<file path="src/rtl/seg7_scan_mux.sv">
// Four-digit multiplexed 7-segment driver for the stopwatch mm:ss BCD bus.
// Shadow capture is frame-aligned, outputs are registered with polarity applied.
module seg7_scan_mux #(
  parameter int SCAN_DIV    = 50000,
  parameter int BLANK_CYC   = 500,
  parameter bit DIG_ACT_LOW = 1'b1,
  parameter bit SEG_ACT_LOW = 1'b1
) (
  input  logic        clk,
  input  logic        rst,
  input  logic        en,
  input  logic [15:0] bcd_num,
  input  logic [3:0]  dp_mask,
  input  logic        lz_blank,
  output logic [3:0]  dig,
  output logic [6:0]  seg,
  output logic        dp,
  output logic        frame_tick
);

  localparam int DW = (SCAN_DIV > 1) ? $clog2(SCAN_DIV) : 1;
  localparam logic [DW-1:0] DIV_MAX = DW'(SCAN_DIV - 1);
  localparam logic [DW-1:0] BLANK   = DW'(BLANK_CYC);
  localparam logic [3:0] DIG_INV = DIG_ACT_LOW ? 4'hF : 4'h0;
  localparam logic [6:0] SEG_INV = SEG_ACT_LOW ? 7'h7F : 7'h00;
  localparam logic       DP_INV  = SEG_ACT_LOW;

  logic [DW-1:0] div_q, div_d;
  logic [1:0]    idx_q, idx_d;
  logic [15:0]   samp_a_q, samp_b_q, shadow_q, shadow_d;
  logic [3:0]    dig_q, dig_d;
  logic [6:0]    seg_q, seg_d;
  logic          dp_q, dp_d;
  logic          tick_q;

  logic          div_wrap, frame_end;
  logic [3:0]    nib;
  logic          blanked, act;
  logic [6:0]    seg_a;
  logic          z3, z2, z1;

  assign div_wrap  = (div_q == DIV_MAX);
  assign frame_end = div_wrap && (idx_q == 2'd3);

  assign z3 = (shadow_q[15:12] == 4'd0);
  assign z2 = (shadow_q[11:8]  == 4'd0);
  assign z1 = (shadow_q[7:4]   == 4'd0);

  always_comb begin
    div_d    = div_wrap ? '0 : div_q + DW'(1);
    idx_d    = div_wrap ? idx_q + 2'd1 : idx_q;
    shadow_d = shadow_q;
    // Only accept a value that held steady across both sample stages.
    if (frame_end && (samp_a_q == samp_b_q))
      shadow_d = samp_b_q;
  end

  always_comb begin
    nib = shadow_q[{idx_q, 2'b00} +: 4];
    blanked = 1'b0;
    if (lz_blank) begin
      unique case (idx_q)
        2'd3:    blanked = z3;
        2'd2:    blanked = z3 && z2;
        2'd1:    blanked = z3 && z2 && z1;
        default: blanked = 1'b0;
      endcase
    end
  end

  always_comb begin
    unique case (nib)
      4'd0:    seg_a = 7'h3F;
      4'd1:    seg_a = 7'h06;
      4'd2:    seg_a = 7'h5B;
      4'd3:    seg_a = 7'h4F;
      4'd4:    seg_a = 7'h66;
      4'd5:    seg_a = 7'h6D;
      4'd6:    seg_a = 7'h7D;
      4'd7:    seg_a = 7'h07;
      4'd8:    seg_a = 7'h7F;
      4'd9:    seg_a = 7'h6F;
      default: seg_a = 7'h40;
    endcase
  end

  always_comb begin
    act   = en && (div_q >= BLANK) && !blanked;
    dig_d = DIG_INV;
    seg_d = SEG_INV;
    dp_d  = DP_INV;
    if (act) begin
      dig_d = (4'b0001 << idx_q) ^ DIG_INV;
      seg_d = seg_a ^ SEG_INV;
      dp_d  = dp_mask[idx_q] ^ DP_INV;
    end
  end

  always_ff @(posedge clk) begin
    if (rst) begin
      div_q    <= '0;
      idx_q    <= 2'd0;
      samp_a_q <= 16'h0000;
      samp_b_q <= 16'h0000;
      shadow_q <= 16'h0000;
      dig_q    <= DIG_INV;
      seg_q    <= SEG_INV;
      dp_q     <= DP_INV;
      tick_q   <= 1'b0;
    end else begin
      div_q    <= div_d;
      idx_q    <= idx_d;
      samp_a_q <= bcd_num;
      samp_b_q <= samp_a_q;
      shadow_q <= shadow_d;
      dig_q    <= dig_d;
      seg_q    <= seg_d;
      dp_q     <= dp_d;
      tick_q   <= frame_end;
    end
  end

  assign dig        = dig_q;
  assign seg        = seg_q;
  assign dp         = dp_q;
  assign frame_tick = tick_q;

endmodule
</file>
<file path="config.mk">
export PLATFORM = asap7
export DESIGN_NAME = seg7_scan_mux
export DESIGN_NICKNAME = d
export VERILOG_FILES = /design/src/rtl/seg7_scan_mux.sv
export SDC_FILE = /design/constraint.sdc
export NUM_CORES = 1
export LEC_CHECK = 0
export ABC_AREA = 1
export BUFFER_PORTS_ARGS = -buffer_cell BUFx2_ASAP7_75t_R
export CAP_MARGIN = 20
export CELL_PAD_IN_SITES_DETAIL_PLACEMENT = 1
export CELL_PAD_IN_SITES_GLOBAL_PLACEMENT = 2
export CORE_AREA = 1 1 14 16.8
export CORNER = BC
export DETAILED_ROUTE_END_ITERATION = 16
export DIE_AREA = 0 0 15 17.8
export PLACE_DENSITY = 0.68
export SLEW_MARGIN = 10
export SYNTH_ARGS = -nofsm -noshare
export SYNTH_HDL_FRONTEND = slang
export SYNTH_SLANG_ARGS = --single-unit
</file>
<file path="constraint.sdc">
# times in ps, capacitances in fF
create_clock -name clk -period 230 [get_ports clk]
set_clock_uncertainty 10 [all_clocks]
set_input_delay 46 -clock clk [delete_from_list [all_inputs] [get_ports clk]]
set_output_delay 46 -clock clk [all_outputs]
set_load 0.5 [all_outputs]
</file>
## Yosys cells after proc, flatten, opt, wreduce, memory -nomap -nowiden

Memory sizes are Yosys's and may differ from the RTL's.
Index checks and enable logic that the tools add are counted.

| storage, ports and cells | value |
|---|---|
| bits in registers | 79 |
| memory bits (read-only) | 112 |
| input bits | 24 |
| output and inout bits | 13 |
| logic and storage cells | 41 |
| memories kept | 1 |

| operators by class | value |
|---|---|
| $add $sub $neg | 2 |
| order comparisons | 2 |
| equal/unequal tests | 5 |
| shift operators | 2 |
| muxes and demuxes | 4 |
| bitwise logic cells | 4 |
| reduce and logical (&&, ||, !) cells | 12 |

Memories:

| memory | words | width | rd ports | clocked after memory_dff | wr ports | RTL line | text |
|---|---|---|---|---|---|---|---|
| (name not given) | 16 | 7 | 1 | 0 | 0 | 72 | `unique case (nib)` |

Operator list:

| operator | number |
|---|---|
| $add 16x1->16 const B | 1 |
| $eq 16x16->1 | 1 |
| $eq 16x16->1 const B | 1 |
| $ge 16x9->1 const B | 1 |
| $shiftx 16x5->4 | 1 |
| $logic_not 4->1 | 3 |
| $not 7->7 | 1 |
| $logic_and 1x1->1 | 6 |
| $eq 2x2->1 const B | 2 |
| $not 4->4 | 1 |
| $reduce_or 2->1 | 2 |
| $shl 1x2->4 const A | 1 |
| $lt 2x3->1 const B | 1 |
| $pmux 1 s3 | 1 |
| $add 2x1->2 const B | 1 |
| $bmux 1 s2 | 1 |
| $eq 2x1->1 const B | 1 |
| $mux 1 | 2 |
| $not 1->1 | 2 |
| $logic_not 1->1 | 1 |

## Depth between registers and ports, before layout

| logic depth | value |
|---|---|
| word-level depth | 9 |
| gate-level depth with buffers | 10 |
| depth with buffers taken out | 8 |

## Worst setup path before layout

No wires, ideal clock.

| timing | value |
|---|---|
| path kind | register to register |
| start | register div_q[2] |
| end | register shadow_q[8] |
| setup time | 13.9 ps |
| arrival time | 180.7 ps |
| required time | 206.1 ps |
| slack | 25.4 ps |
| cell stages (with the launch flop) | 10 |
| path buffers | 1 |
| clock period less this slack | 204.6 ps |
| cell sequence | DFFHQNx1 NOR2x2 NAND2x2 INVx2 NAND2x2 NOR2x2 NAND2x2 BUFx12f OAI21x1 AOI21x1 |

| on the way | value |
|---|---|
| word-level cells in the longest chain between the ends | 3 |

RTL lines:

| element | RTL line | text |
|---|---|---|
| from (decl) | 28 | `logic [DW-1:0] div_q, div_d;` |
| from (signal assigned) | 111 | `div_q <= div_d;` |
| $eq 16x16->1 | 42 | `assign div_wrap = (div_q == DIV_MAX);` |
| $logic_and 1x1->1 | 43 | `assign frame_end = div_wrap && (idx_q == 2'd3);` |
| $logic_and 1x1->1 | 54 | `if (frame_end && (samp_a_q == samp_b_q))` |
| to (signal assigned) | 115 | `shadow_q <= shadow_d;` |
| to (decl) | 30 | `logic [15:0] samp_a_q, samp_b_q, shadow_q, shadow_d;` |

No other way between the ends.
A chain may end at the register's enable or synchronous reset.

## Worst setup path in the final report

| timing | value |
|---|---|
| start | register idx_q[1] |
| end | register seg_q[1] (netlist: seg[1]) |

| on the way | value |
|---|---|
| word-level cells in the longest chain between the ends | 7 |
| elaborated cells on any way between the ends | 12 |
| those cells by class | eq/ne: 3; shift: 1; mux: 2; bitwise: 2; reduce/logical: 3; memory: 1 |

RTL lines:

| element | RTL line | text |
|---|---|---|
| from (decl) | 29 | `logic [1:0] idx_q, idx_d;` |
| from (signal assigned) | 112 | `idx_q <= idx_d;` |
| parallel branches: the longest is 7 deep, another holds $mem_v2 16x7 | -- |  |
| to (signal assigned) | 117 | `seg_q <= seg_d;` |
| to (decl) | 32 | `logic [6:0] seg_q, seg_d;` |

Parallel ways; which one is timed is not known.

==> flow_metrics.tcl <==
set metrics [dict create \
    maximum_number_of_pins_on_one_net_before_global_route_repair 35 \
    synth_area_leaders "DFFHQNx1_ASAP7_75t_R 39%, NOR2x1_ASAP7_75t_R 6.0%, NAND2x1_ASAP7_75t_R 5.9%" \
    worstPathMaxFanout 7 \
    unrepaired_setup_endpoints_after_global_routing "no" \
    grt_overflow_total 0 \
    crit_type "flop to flop" \
    placement_rows 58 \
    worst_skew_pair.late_latency_ps 48 \
    synth_nets 465 \
    antenna_violating_nets_post_route 0 \
    crit_end_category "flop" \
    cp_common_cell "NOR2x2_ASAP7_75t_R" \
    cap_violations 0 \
    min_delay_worst_endpoint "dp$_SDFF_PP1_" \
    dr.first_iter.drc_count 81 \
    cp_cell_sequence "INVx2, NOR2x2, AOI22x1, NAND2x2, NOR2x2, NOR2x1, NOR2x2, OAI21x1" \
    slowest_delay_ps 63 \
    maxClockFrequency_ghz 4.68 \
    final_cell_mix "79 x DFFHQNx1_ASAP7_75t_R, 66 x INVx1_ASAP7_75t_R, 53 x BUFx2_ASAP7_75t_R, 41 x NOR2x1_ASAP7_75t_R, 40 x NAND2x1_ASAP7_75t_R" \
    track_usage 0.0463 \
    min_delay_path_depth 3 \
    synth.yosys.seq_area_share 0.388 \
    crit_family "simple AND/OR/NAND/NOR gates" \
    cts_resized 0 \
    ys_ff_latch 79 \
    floorplan.die_area_um2 267 \
    wl_per_cell_um 1.51 \
    n_antenna_cell 0 \
    remaining_max_slew_budget_at_the_tightest_pin 0.738 \
    syn_inst 441 \
    gpl.final_weighted_congestion 0.509 \
    portBuffers 36 \
    post-synth-top-area-cell "DFFHQNx1_ASAP7_75t_R" \
    regToRegSetupSlack_ps 17 \
    placeableCoreArea_um2 203 \
    critical_path_cell_count 8 \
    post-route-drc-count 0 \
    cell_area_after_placement_um2 64.8 \
    dr.pass1.iters 3 \
    ctsHtreeMaxLevel 3 \
    cp.required_ps 258 \
    layout_worst_path_cycle_share 0.928 \
    critical_path_arrival_ps 242 \
    critPathSlowestCell "DFFHQNx1_ASAP7_75t_R" \
    worst_pin_slew_ps 83.7 \
    num-nets-final 523 \
    drt_wl_total_um 936 \
    cell_area_after_synthesis_um2 59.4 \
    m2Wirelength_um 409 \
    multi_input_comb_area_um2 31.6 \
    post_synth_num_cell_types 32 \
    cts.sink_count 79 \
    detail_route.vias_per_cell 5.39 \
    area_share_of_the_leading_cell_type_in_the_synthesized_netlist 0.388 \
    power_w 0.00118 \
    reg2regPathDepth 8 \
    filler_cell_count 1140 \
    dr_total_vias 3342 \
    setup-violations-final 0 \
    synth_area_per_cell_um2 0.135 \
    critPathBufInv 1 \
    floorplan.initialDensity 0.293 \
    layout-drive-gt1-share 0.349 \
    hpwl_um 729 \
    io_pins 37 \
    clkSlewWorstSetupHoldPaths_ps 17 \
    synth_async_sr_flop_share 0 \
    tritoncts_clock_tree "done" \
    register_area_um2 23.0 \
    worst_slack_ps 16.5 \
    dr_wl_m3_um 461 \
    area_growth_syn_to_layout_pct 16.1 \
    holdCritStartpoint "dp_mask[1]" \
    outcome "finished clean" \
    fin_hold_viols 0 \
    cts_inserted_buffers 9 \
    dpl_worst_slack_ps 12.4 \
    cts.root.buffer_cell "BUFx4_ASAP7_75t_R" \
    grt_pass1_wl_mm 1.58 \
    setup-tns-final_ps 0 \
    power.leakage_nw 45.1 \
    wl_m4_um 42 \
    hold_path_class "input port to flop" \
    peakVddDrop_mv 4.40 \
    chip_width_um 15 \
    power-per-cell-area_mw_per_mm2 17100 \
    max_clock_buf_depth 2 \
    via_count_of_the_first_global_routing_pass 3467 \
    worst_setup_path_start_kind "flop" \
    dominantRegCellSynth "DFFHQNx1_ASAP7_75t_R" \
    layout_min_cycle_time_ps 213 \
    slew_violations 0 \
    most_common_library_cell_in_the_layout_ignoring_fill_and_taps "DFFHQNx1_ASAP7_75t_R" \
    design_area_um2 68.9 \
    rr_endpoint "seg[1]$_SDFF_PP1_" \
    die_h_um 17.8 \
    critical_path.reg2reg.startpoint "idx_q[1]$_SDFFE_PP0P_" \
    yosysWarnings 1 \
]
layout make-up:
type | count | area share
repair buffers | 60 | 0.0668
well taps | 116 | 0.0491
clock buffers | 16 | 0.0436
inverters | 72 | 0.0476
multi-input cells | 277 | 0.459
flip-flops and latches | 79 | 0.334
repair_timing:
item	CTS	global route
endpoints found under the hold margin	16	0
setup buffers	0	0
hold buffers	16	0
metrics by stage:
| stage | utilization | hold WS (ps) | cells |
|---|---|---|---|
| 2_1_floorplan | - | 26.8 | 441 |
| 3_3_place_gp | 0.319 | 28.2 | 588 |
| 3_5_place_dp | 0.319 | 28.3 | 588 |
| 4_1_cts | 0.340 | 5.76 | 620 |
| 5_1_grt | 0.340 | 3.93 | 620 |
| 6_report | 0.340 | 8.53 | 620 |
worst min-delay path: stages:
cell and delay, ps:
BUFx2_ASAP7_75t_R 10, AO22x1_ASAP7_75t_R 15, OAI21x1_ASAP7_75t_R 7
cell usage after synthesis (12+ instances only):
cell                  instances
AND2x2_ASAP7_75t_R           32
AOI21x1_ASAP7_75t_R          23
NAND3x1_ASAP7_75t_R          17
AND3x1_ASAP7_75t_R           12
NOR2x2_ASAP7_75t_R           12
DFFHQNx1_ASAP7_75t_R         79
INVx1_ASAP7_75t_R            66
XOR2x2_ASAP7_75t_R           16
XNOR2x2_ASAP7_75t_R          17
NOR2x1_ASAP7_75t_R           41
NAND2x1_ASAP7_75t_R          40
OAI21x1_ASAP7_75t_R          29
kinds of logic (layout without fill, tap and decap cells):
group           Yosys count  after routing  synth area share
compound gates           69             69             0.137
simple gates            175            175             0.307
xor+xnor                 33             33            0.0891
flops                    79             79             0.388
buf+inv                  85            148            0.0795
power breakdown:
part	switching, W	leakage (nW)	internal (W)
clock network	0.000190	2.78	0.000359
registers	0.0000131	12.4	0.000524
logic	0.0000410	29.9	0.0000546
total	0.000244	45.1	0.000937
sequential cells by signal, indices dropped and copies added (netlist names):
register	cells
idx_q	2
dig	4
shadow_q	16
seg	7
dp	1
samp_a_q	16
samp_b_q	16
div_q	16
frame_tick	1
how the worst max path moves through the flow:
| stage | startpoint | to | slack [ps] |
|---|---|---|---|
| floorplan | div_q[2]$_SDFF_PP0_ | shadow_q[8]$_SDFFE_PP0P_ | 25 |
| global placement | idx_q[1]$_SDFFE_PP0P_ | seg[2]$_SDFF_PP1_ | 17 |
| detailed placement | idx_q[1]$_SDFFE_PP0P_ | seg[4]$_SDFF_PP1_ | 12 |
| CTS | idx_q[1]$_SDFFE_PP0P_ | seg[1]$_SDFF_PP1_ | 15 |
| global route | idx_q[1]$_SDFFE_PP0P_ | seg[1]$_SDFF_PP1_ | 6 |
| finish | idx_q[1]$_SDFFE_PP0P_ | seg[1]$_SDFF_PP1_ | 17 |
routing by layer:
layer,up-vias,part of all wire,GRT usage
M7,-,0,0
M6,0,0,0
M5,0,0.024,0.0158
M4,18,0.045,0.0171
M3,64,0.49,0.0922
M2,1781,0.44,0.101
M1,1479,-,-
No activity file was read; power rests on OpenSTA's default activity.
